`src/rtl/falu_pkg.sv`:
```
// falu_pkg: shared widths and pipeline entry types for the FP adder close path.
package falu_pkg;
  localparam int SIG_W   = 28;
  localparam int EXP_W   = 8;
  localparam int SHAMT_W = 5;
  typedef struct packed {
    logic [SIG_W-1:0]   sum;
    logic [SHAMT_W-1:0] pred;
    logic [EXP_W-1:0]   expnt;
    logic               sign;
  } lop_t;
  typedef struct packed {
    logic [SIG_W-1:0] mant;
    logic [EXP_W-1:0] expnt;
    logic             sign;
    logic             zero;
    logic             denorm;
  } norm_t;
endpackage

```
`src/rtl/pa_fadd_norm_shf_s.sv`:
```
// pa_fadd_norm_shf_s: leading-one shift with 1-bit correction and denormal clamp.
module pa_fadd_norm_shf_s
  import falu_pkg::*;
(
  input  logic [SIG_W-1:0]   i_sum,
  input  logic [SHAMT_W-1:0] i_pred,
  input  logic [EXP_W-1:0]   i_expnt,
  input  logic               i_sign,
  output logic [SIG_W-1:0]   o_mant,
  output logic [EXP_W-1:0]   o_expnt,
  output logic               o_sign,
  output logic               o_zero,
  output logic               o_denorm
);
  logic [SHAMT_W-1:0] w_pred;
  logic [SHAMT_W-1:0] w_idx;
  logic [EXP_W-1:0]   w_shamt;
  logic [EXP_W-1:0]   w_shf;
  logic               w_nz;
  logic               w_big;
  always_comb begin
    w_pred   = (i_pred > SHAMT_W'(SIG_W-1)) ? SHAMT_W'(SIG_W-1) : i_pred;
    w_idx    = SHAMT_W'(SIG_W-1) - w_pred;
    // bit landing at the MSB after the coarse shift decides the correction
    w_shamt  = {{(EXP_W-SHAMT_W){1'b0}}, w_pred} + (i_sum[w_idx] ? EXP_W'(0) : EXP_W'(1));
    w_nz     = |i_sum;
    w_big    = i_expnt > w_shamt;
    w_shf    = ~w_nz ? '0 : w_big ? w_shamt : (i_expnt == '0) ? '0 : i_expnt - EXP_W'(1);
    o_mant   = i_sum << w_shf;
    o_expnt  = (w_nz & w_big) ? i_expnt - w_shamt : '0;
    o_sign   = i_sign & w_nz;
    o_zero   = ~w_nz;
    o_denorm = w_nz & ~w_big;
  end
endmodule

```
`src/rtl/pa_fadd_norm_s2_s.sv`:
```
// pa_fadd_norm_s2_s: two-stage close-path normalizer (capture, shift/correct) with valid/ready flow control.
module pa_fadd_norm_s2_s
  import falu_pkg::*;
(
  input  logic               forever_cpuclk,
  input  logic               cpurst,
  input  logic               norm_flush,
  input  logic               lop_vld,
  output logic               lop_rdy,
  input  logic [SIG_W-1:0]   lop_sum,
  input  logic [SHAMT_W-1:0] lop_ff1_pred,
  input  logic [EXP_W-1:0]   lop_expnt,
  input  logic               lop_sign,
  output logic               norm_vld,
  input  logic               norm_rdy,
  output logic [SIG_W-1:0]   norm_mant,
  output logic [EXP_W-1:0]   norm_expnt,
  output logic               norm_sign,
  output logic               norm_zero,
  output logic               norm_denorm
);
  lop_t             r_s1;
  norm_t            r_s2;
  logic             r_s1_vld;
  logic             r_s2_vld;
  logic             w_s1_ld;
  logic             w_s2_ld;
  logic [SIG_W-1:0] w_mant;
  logic [EXP_W-1:0] w_expnt;
  logic             w_sign;
  logic             w_zero;
  logic             w_denorm;
  always_comb begin
    w_s2_ld = r_s1_vld & (~r_s2_vld | norm_rdy);
    lop_rdy = ~r_s1_vld | w_s2_ld | norm_flush;
    w_s1_ld = lop_vld & lop_rdy & ~norm_flush;
  end
  pa_fadd_norm_shf_s u_shf (
    .i_sum    (r_s1.sum),
    .i_pred   (r_s1.pred),
    .i_expnt  (r_s1.expnt),
    .i_sign   (r_s1.sign),
    .o_mant   (w_mant),
    .o_expnt  (w_expnt),
    .o_sign   (w_sign),
    .o_zero   (w_zero),
    .o_denorm (w_denorm)
  );
  always_ff @(posedge forever_cpuclk) begin
    if (cpurst) begin
      r_s1_vld <= 1'b0;
      r_s2_vld <= 1'b0;
      r_s1     <= '0;
      r_s2     <= '0;
    end else begin
      r_s1_vld <= ~norm_flush & (w_s1_ld | (r_s1_vld & ~w_s2_ld));
      r_s2_vld <= ~norm_flush & (w_s2_ld | (r_s2_vld & ~norm_rdy));
      if (w_s1_ld) r_s1 <= '{sum: lop_sum, pred: lop_ff1_pred, expnt: lop_expnt, sign: lop_sign};
      if (w_s2_ld & ~norm_flush) r_s2 <= '{mant: w_mant, expnt: w_expnt, sign: w_sign, zero: w_zero, denorm: w_denorm};
    end
  end
  always_comb begin
    norm_vld    = r_s2_vld;
    norm_mant   = r_s2.mant;
    norm_expnt  = r_s2.expnt;
    norm_sign   = r_s2.sign;
    norm_zero   = r_s2.zero;
    norm_denorm = r_s2.denorm;
  end
endmodule

```
`config.mk`:
```
export PLATFORM = ihp-sg13g2
export DESIGN_NAME = pa_fadd_norm_s2_s
export DESIGN_NICKNAME = d
export VERILOG_FILES = /design/src/rtl/falu_pkg.sv /design/src/rtl/pa_fadd_norm_shf_s.sv /design/src/rtl/pa_fadd_norm_s2_s.sv
export SDC_FILE = /design/constraint.sdc
export NUM_CORES = 1
export LEC_CHECK = 0
export ABC_AREA = 0
export ABC_CLOCK_PERIOD_IN_PS = 4500
export BUFFER_PORTS_ARGS = -buffer_cell sg13g2_buf_2
export CAP_MARGIN = 5
export CORE_UTILIZATION = 60
export CTS_CLUSTER_SIZE = 7
export DETAILED_ROUTE_END_ITERATION = 8
export GPL_TIMING_DRIVEN = 0
export PLACE_DENSITY_LB_ADDON = 0.1
export SKIP_LAST_GASP = 1
export SYNTH_ARGS = -nofsm -noshare
export SYNTH_HDL_FRONTEND = slang
export SYNTH_SLANG_ARGS = --single-unit
```
`constraint.sdc`:
```
create_clock -name forever_cpuclk -period 4.5 [get_ports forever_cpuclk]
set_input_delay 0.675 -clock forever_cpuclk [delete_from_list [all_inputs] [get_ports forever_cpuclk]]
set_output_delay 0.675 -clock forever_cpuclk [all_outputs]
set_load 0.02 [all_outputs]
```
==> results of run 1 <==
-- flip-flops by register name, summed over array words and instances, names as in the netlist --
| signal | flops |
|---|---|
| r_s1_vld | 1 |
| norm_mant | 28 |
| norm_expnt | 8 |
| r_s1 | 42 |
| norm_sign | 1 |
| norm_zero | 1 |
| norm_vld | 1 |
| norm_denorm | 1 |
-- logic make-up (layout without fill, tap and decap cells) --
kind of cell / count (synthesis) / count (layout) / synth area share, %
AOI/OAI and AO/OA: 161 / 161 / 14.9
xor gates and xnor gates: 18 / 18 / 2.41
buffers and inverters: 92 / 261 / 8.12
DFF: 83 / 83 / 37.5
muxes: 68 / 68 / 15.8
other: 1 / 83 / 0.0669
and+or+nand+nor: 279 / 279 / 21.2
-- worst max-delay path, delay by kind of cell, from the launching register on --
family | cells | cell delay (ns)
compound gates | 9 | 1.24
buf+inv | 11 | 1.59
flops | 1 | 0.21
simple gates | 6 | 0.69
-- layer usage --
layer,global-route usage (%),vias to the layer above
Metal2,31.5,2751
Metal1,-,2973
Metal5,0,-
Metal3,18.0,304
Metal4,0.844,8
-- through the flow --
step / cell area, um2 / total power, mW / utilization [%] / setup slack, ns
finish: 13100 / 2.07 / 73.7 / 0.641
detailed placement: 12600 / 1.58 / 71.1 / 0.728
global route: 13100 / 2.14 / 73.7 / 0.289
global placement: 12200 / 1.54 / 69.0 / 1.36
CTS: 13100 / 2.07 / 73.7 / 0.701
floorplan: 11400 / 1.46 / - / 1.75
-- layout make-up --
class / instances / area share (%)
tie cells: 83 / 4.61
repair buffers: 139 / 8.92
flip-flops and latches: 83 / 31.1
inverters: 15 / 0.639
clock buffers: 17 / 3.00
plain buffers: 77 / 6.10
multi-input cells: 526 / 45.1
clock inverters: 13 / 0.542
-- worst max path at each step --
stage	to	slack, ns	depth (start not counted)
floorplan	norm_mant[20]	1.75	23
global placement	norm_mant[24]	1.36	22
detailed placement	norm_mant[24]	0.73	23
CTS	norm_mant[27]	0.70	26
global route	norm_mant[27]	0.29	26
finish	norm_mant[27]	0.64	26
-- layout by cell type (no fill, tap or decap), types with 6 or more instances in the layout --
| cell type | synthesis | layout |
|---|---|---|
| sg13g2_inv_1 | 14 | 27 |
| sg13g2_tiehi | 1 | 83 |
| sg13g2_nor2_1 | 44 | 44 |
| sg13g2_buf_8 | 4 | 20 |
| sg13g2_buf_2 | 17 | 103 |
| sg13g2_nand2b_1 | 12 | 12 |
| sg13g2_nand3_1 | 12 | 12 |
| sg13g2_xnor2_1 | 13 | 13 |
| sg13g2_buf_4 | 9 | 10 |
| sg13g2_a21oi_1 | 70 | 70 |
| sg13g2_dfrbpq_1 | 83 | 83 |
| sg13g2_nor4_1 | 10 | 10 |
| sg13g2_a221oi_1 | 8 | 8 |
| sg13g2_nor3_1 | 22 | 22 |
| sg13g2_o21ai_1 | 29 | 29 |
| sg13g2_and2_1 | 10 | 10 |
| sg13g2_buf_1 | 45 | 98 |
| sg13g2_mux2_1 | 44 | 44 |
| sg13g2_a22oi_1 | 45 | 45 |
| sg13g2_nand3b_1 | 6 | 6 |
| sg13g2_nand2_1 | 137 | 137 |
| sg13g2_a21o_1 | 8 | 8 |
| sg13g2_mux4_1 | 24 | 24 |
-- report_power, final --
part           total (mW)  switching (mW)  internal, mW
registers            1.04          0.0104          1.03
logic               0.541           0.252         0.289
clock network       0.496           0.218         0.277
total                2.07           0.481          1.59
==> impl_table.tex, run 1 <==
\begin{tabular}{lr}
\hline
Metric & Value \\
\hline
\multicolumn{2}{l}{\textbf{Job}} \\
Max-cap violations & 0 \\
\multicolumn{2}{l}{\textbf{Critical path}} \\
Slowest-stage cell, CP & sg13g2\_a221oi\_1 \\
Critical Path Source Type & flip-flop \\
Type of the setup path with the least slack & reg -> reg \\
Critical Path Start & r\_s1[13] \\
Critical path arrival & 4.07 ns \\
Maximum cell stage delay along the critical path & 0.30 ns \\
Worst-case register-to-register setup slack & 0.64 ns \\
Critical path peak fanout & 8 \\
Worst R2R End & norm\_mant[27] \\
Worst Path Required & 4.71 ns \\
Capturing element type of the critical path & flip-flop \\
Launching point of the worst reg2reg path & r\_s1[13] \\
Number of cells on the worst reg-to-reg path & 26 \\
\multicolumn{2}{l}{\textbf{Synthesis}} \\
Cell with the most instances after synthesis & sg13g2\_nand2\_1 \\
List of most frequent post-synthesis cells & sg13g2\_nand2\_1 (137), sg13g2\_dfrbpq\_1 (83), sg13g2\_a21oi\_1 (70) \\
Mean cell area of the mapped netlist & 15.4 um2 \\
Cell taking the most area after synthesis & sg13g2\_dfrbpq\_1 \\
Dominant cells by area after synthesis & sg13g2\_dfrbpq\_1 (38\%), sg13g2\_nand2\_1 (9.2\%), sg13g2\_mux4\_1 (8.4\%) \\
Gate count after technology mapping & 702 \\
Cell Area, Synth & 10,800 um2 \\
Netlist cell types & 35 \\
\#FFs+latches synth & 83 \\
Area fraction of the dominant cell type after synthesis & 37.5\% \\
Yosys warns & 1 \\
Most used flip-flop cell after synthesis & sg13g2\_dfrbpq\_1 \\
Part of the Yosys area used for sequential elements & 37.5\% \\
\multicolumn{2}{l}{\textbf{Layout}} \\
Net count, final & 989 \\
Layout overhead on the synthesized area & 20.5\% \\
Antenna diode count & 0 \\
Total area of multi-input combinational cells & 5890 um2 \\
Area occupied by registers & 4070 um2 \\
Number of fill cells in the layout & 819 \\
Layout cell share with drive strength beyond 1 & 14.9\% \\
Non-filler instance count after layout & 953 \\
\multicolumn{2}{l}{\textbf{Timing}} \\
Skew final & 0.00742 ns \\
Achievable clock frequency & 259 MHz \\
Final critical-path required period & 3.86 ns \\
Final Slew Violations & 0 \\
Max-fanout violation count & 1 \\
Worst slew margin & 86.3\% \\
Final-report hold violation count & 0 \\
Setup tns final & 0 ns \\
Final setup violating endpoints & 0 \\
Unrepaired setup endpoints after global routing & false \\
Worst slew pin tran & 0.343 ns \\
Crit share post-route & 85.8\% \\
Worst hold margin & 0.278 ns \\
\multicolumn{2}{l}{\textbf{Clock tree}} \\
Number of H-tree levels & 4 \\
Buffers from clock root to sink, at most & 2 \\
Number of sinks on the clock net & 83 \\
Register clock-pin slew on the reported worst setup and hold paths & 0.04 ns \\
CTS-repair resized insts & 0 \\
Clk Latency, worst-skew pair & 0.34 ns \\
Post-CTS setup buffers & 0 \\
Total CTS buffers & 17 \\
Buffer cell driving the clock tree root & sg13g2\_buf\_4 \\
Clock tree from TritonCTS & built \\
Number of buffers inserted by hold repair at cts & 0 \\
\multicolumn{2}{l}{\textbf{Run status}} \\
Failing checks & max-fanout violations \\
Run status & complete, but fails checks \\
\multicolumn{2}{l}{\textbf{Floorplanning}} \\
Height of the die & 169 um \\
Width of the die & 169 um \\
IO Pins & 88 \\
Row Count & 35 \\
Taps Inserted & 0 \\
Area of the core & 17,700 um2 \\
Initial Utilization & 61.2\% \\
Die area & 28,700 um2 \\
\multicolumn{2}{l}{\textbf{Global route}} \\
Global-route total usage across every layer & 12.2\% \\
Overflow left after global routing & 0 \\
Initial antenna violation count & 0 \\
Maximum number of pins on one net before global-route repair & 17 \\
Via count of the first global-routing pass & 5,886 \\
Global-route wire length before repair & 39,900 um \\
\multicolumn{2}{l}{\textbf{Pwr}} \\
Power per cell area & 159 nW/um2 \\
Largest vdd supply drop & 2830 uV \\
Leakage & 366 nW \\
\multicolumn{2}{l}{\textbf{Placement}} \\
\# port buffers & 86 \\
Placer congestion estimate & 0.502 \\
Placed cells & 923 \\
HPWL reported at the end of detailed placement & 20,500 um \\
\multicolumn{2}{l}{\textbf{Drt}} \\
Metal2 wire length & 12,400 um \\
Uppermost metal layer occupied by signal nets & Metal5 \\
Sum of Metal3 wire segment lengths after detailed routing & 10,900 um \\
WL/cell & 26.6 um \\
Metal4 routed wirelength & 2040 um \\
DR iter-0 viols & 469 \\
DRC violations left & 0 \\
Routed via count divided by cell count & 6.33 \\
Number of nets with antenna violations after detailed routing & 0 \\
Detailed Route WL & 25,400 um \\
Number of vias in the routed layout & 6,036 \\
Iteration count of the initial detailed-routing pass & 4 \\
\multicolumn{2}{l}{\textbf{Min path}} \\
Min-Delay Path Class & reg -> reg \\
Capture endpoint of the worst hold path & norm\_mant[12] \\
Hold Crit Start & norm\_mant[12] \\
Hold path depth & 2 \\
\hline
\end{tabular}
No activity file was read; power rests on OpenSTA's default activity.
==> run 2, diff against run 1 <==
- CELL_PAD_IN_SITES_DETAIL_PLACEMENT: unset -> 1
- CELL_PAD_IN_SITES_GLOBAL_PLACEMENT: unset -> 2
- CORE_UTILIZATION: 60 -> 42
==> impl_table.tex, run 2 (synthesis gave the netlist of run 1 again) <==
\begin{tabular}{lr}
\hline
Metric & Value \\
\hline
\multicolumn{2}{l}{\textbf{Run status}} \\
Run status & complete, but fails checks \\
Failing checks & max-fanout violations \\
\multicolumn{2}{l}{\textbf{Layout}} \\
Non-filler instance count after layout & 953 (unchanged) \\
Layout cell share with drive strength beyond 1 & 14.9\% (unchanged) \\
Net count, final & 989 (unchanged) \\
Largest Register & r\_s1 \\
Number of fill cells in the layout & 1,797 (+120\%) \\
Most common cell after layout, fill and taps aside & sg13g2\_nand2\_1 \\
Antenna diode count & 0 (unchanged) \\
Share of the core filled with cells & 52.7\% (-21 points) \\
Commonest non-fill, non-tap cells in the layout & sg13g2\_nand2\_1 (137), sg13g2\_buf\_2 (103), sg13g2\_buf\_1 (98) \\
Max FFs per register & 42 (unchanged) \\
Layout overhead on the synthesized area & 23.8\% \\
\multicolumn{2}{l}{\textbf{Drt}} \\
Detailed Route WL & 28,700 um (+13\%) \\
Iteration count of the initial detailed-routing pass & 4 (unchanged) \\
Number of nets with antenna violations after detailed routing & 0 (unchanged) \\
Routed via count divided by cell count & 6.04 (-4.7\%) \\
DRC violations left & 0 (unchanged) \\
DR iter-0 viols & 296 (-37\%) \\
Number of vias in the routed layout & 5,755 (-4.7\%) \\
WL/cell & 30.1 um (+13\%) \\
\multicolumn{2}{l}{\textbf{Timing}} \\
Achievable clock frequency & 249 MHz (-4.0\%) \\
Crit share post-route & 89.3\% (+3.5 points) \\
Max-fanout violation count & 1 (unchanged) \\
Final-report hold violation count & 0 (unchanged) \\
Final setup violating endpoints & 0 (unchanged) \\
Final critical-path required period & 4.02 ns (+0.159 ns) \\
Worst slew margin & 86.2\% (-0.12 points) \\
Worst slew pin tran & 0.346 ns (+0.00293 ns) \\
Worst hold margin & 0.280 ns (+0.00251 ns) \\
Setup tns final & 0 ns (unchanged) \\
Skew final & 0.00278 ns (-0.00464 ns) \\
Final Slew Violations & 0 (unchanged) \\
Unrepaired setup endpoints after global routing & false \\
\multicolumn{2}{l}{\textbf{Clock tree}} \\
Number of H-tree levels & 4 (unchanged) \\
Clock tree from TritonCTS & built \\
Buffer cell driving the clock tree root & sg13g2\_buf\_8 \\
Number of sinks on the clock net & 83 (unchanged) \\
Buffers from clock root to sink, at most & 2 (unchanged) \\
CTS-repair resized insts & 0 (unchanged) \\
Post-CTS setup buffers & 0 (unchanged) \\
Clk Latency, worst-skew pair & 0.30 ns (-0.04 ns) \\
Number of buffers inserted by hold repair at cts & 0 (unchanged) \\
Total CTS buffers & 17 (unchanged) \\
Register clock-pin slew on the reported worst setup and hold paths & 0.03 ns (about the same) \\
\multicolumn{2}{l}{\textbf{Floorplanning}} \\
Taps Inserted & 0 (unchanged) \\
Height of the die & 196 um (+15\%) \\
Initial Utilization & 42.6\% (-19 points) \\
Row Count & 42 (+20\%) \\
IO Pins & 88 (unchanged) \\
Width of the die & 196 um (+15\%) \\
Area of the core & 25,500 um2 (+44\%) \\
Die area & 38,300 um2 (+33\%) \\
\multicolumn{2}{l}{\textbf{Pwr}} \\
Part of the total power dissipated in combinational logic & 23.1\% (-3.0 points) \\
Total chip power & 2.39 mW (+15\%) \\
Clock share of power & 33.4\% (+9.5 points) \\
Flop pwr share & 43.5\% (-6.5 points) \\
Power per cell area & 178 nW/um2 (+12\%) \\
Internal power summed over all cells & 1.86 mW (+17\%) \\
Largest vdd supply drop & 3130 uV (+11\%) \\
P\_sw & 0.529 mW (+9.9\%) \\
Leakage & 734 nW (+100\%) \\
Switching portion of total power & 22.1\% (-1.1 points) \\
\multicolumn{2}{l}{\textbf{Min path}} \\
Min-Delay Path Class & reg -> reg \\
Hold Crit Start & norm\_mant[14] \\
\multicolumn{2}{l}{\textbf{Global route}} \\
Metal4 track demand over resource & 0.151\% (-0.69 points) \\
Initial antenna violation count & 0 (unchanged) \\
Global-route total usage across every layer & 10.2\% (-2.0 points) \\
Maximum number of pins on one net before global-route repair & 17 (unchanged) \\
Busiest layer in global routing & Metal2 \\
Metal2 Track Usage GR & 25.7\% (-5.8 points) \\
Overflow left after global routing & 0 (unchanged) \\
Global-route Metal3 utilization & 16.0\% (-2.1 points) \\
Global-route wire length before repair & 44,200 um (+11\%) \\
Via count of the first global-routing pass & 6,265 (+6.4\%) \\
\multicolumn{2}{l}{\textbf{Critical path}} \\
Worst Path Required & 4.67 ns (-0.04 ns) \\
Worst-case register-to-register setup slack & 0.48 ns (-0.16 ns) \\
Slowest-stage cell, CP & sg13g2\_a221oi\_1 \\
Maximum cell stage delay along the critical path & 0.31 ns (about the same) \\
Cell family with most CP delay & buffers and inverters \\
Type of the setup path with the least slack & reg -> reg \\
Critical path buffers and inverters & 11 (unchanged) \\
Critical Path Start & r\_s1[13] \\
Critical path arrival & 4.19 ns (+0.12 ns) \\
Capturing element type of the critical path & flip-flop \\
Launching point of the worst reg2reg path & r\_s1[13] \\
Critical Path Source Type & flip-flop \\
Critical path peak fanout & 8 (unchanged) \\
\multicolumn{2}{l}{\textbf{Placement}} \\
Placed cells & 923 (unchanged) \\
Placer congestion estimate & 0.532 (+6.0\%) \\
\# port buffers & 86 (unchanged) \\
HPWL reported at the end of detailed placement & 23,300 um (+14\%) \\
\multicolumn{2}{l}{\textbf{Job}} \\
Max-cap violations & 0 (unchanged) \\
\hline
\end{tabular}
-- run 2: layout make-up --
type	instances	area [um2]	area share, %
inverters	15	83.5	0.622
clock inverters	13	70.8	0.527
tie cells	83	602	4.49
multi-input cells	526	5890	43.9
clock buffers	17	749	5.58
plain buffers	77	797	5.93
flip-flops and latches	83	4070	30.3
repair buffers	139	1160	8.68
-- run 2: stage by stage --
| step | setup slack [ns] | area, um2 |
|---|---|---|
| CTS | 0.534 | 13400 |
| floorplan | 1.75 | 11400 |
| global route | 0.154 | 13400 |
| detailed placement | 0.543 | 12600 |
| finish | 0.482 | 13400 |
| global placement | 1.24 | 12200 |
-- run 2: final timing paths --
| check | depth (start not counted) | to |
|---|---|---|
| setup / recovery | 26 | norm_mant[27] |
| hold / removal | 2 | norm_mant[14] |
| setup reg to reg | 26 | norm_mant[27] |
| hold reg to reg | 2 | norm_mant[14] |
-- run 2: worst reg2reg max path: cells and delay by family (launching register included) --
family,cells,stage delay (ns)
compound gates,9,1.27
simple gates,6,0.74
flops,1,0.21
buf+inv,11,1.68
-- run 2: routing by layer --
layer / vias to the layer above / routed length, um
Metal1: 2976 / -
Metal2: 2674 / 14600
Metal3: 105 / 13000
Metal4: 0 / 1080
Metal5: - / 0
-- run 2: power groups by stage --
stage	Clock, mW	Sequential [mW]	Combinational, mW
2_1_floorplan	0	1.05	0.410
3_3_place_gp	0	1.05	0.508
3_5_place_dp	0	1.05	0.545
4_1_cts	0.814	1.04	0.547
5_1_grt	0.847	1.04	0.589
6_report	0.798	1.04	0.551
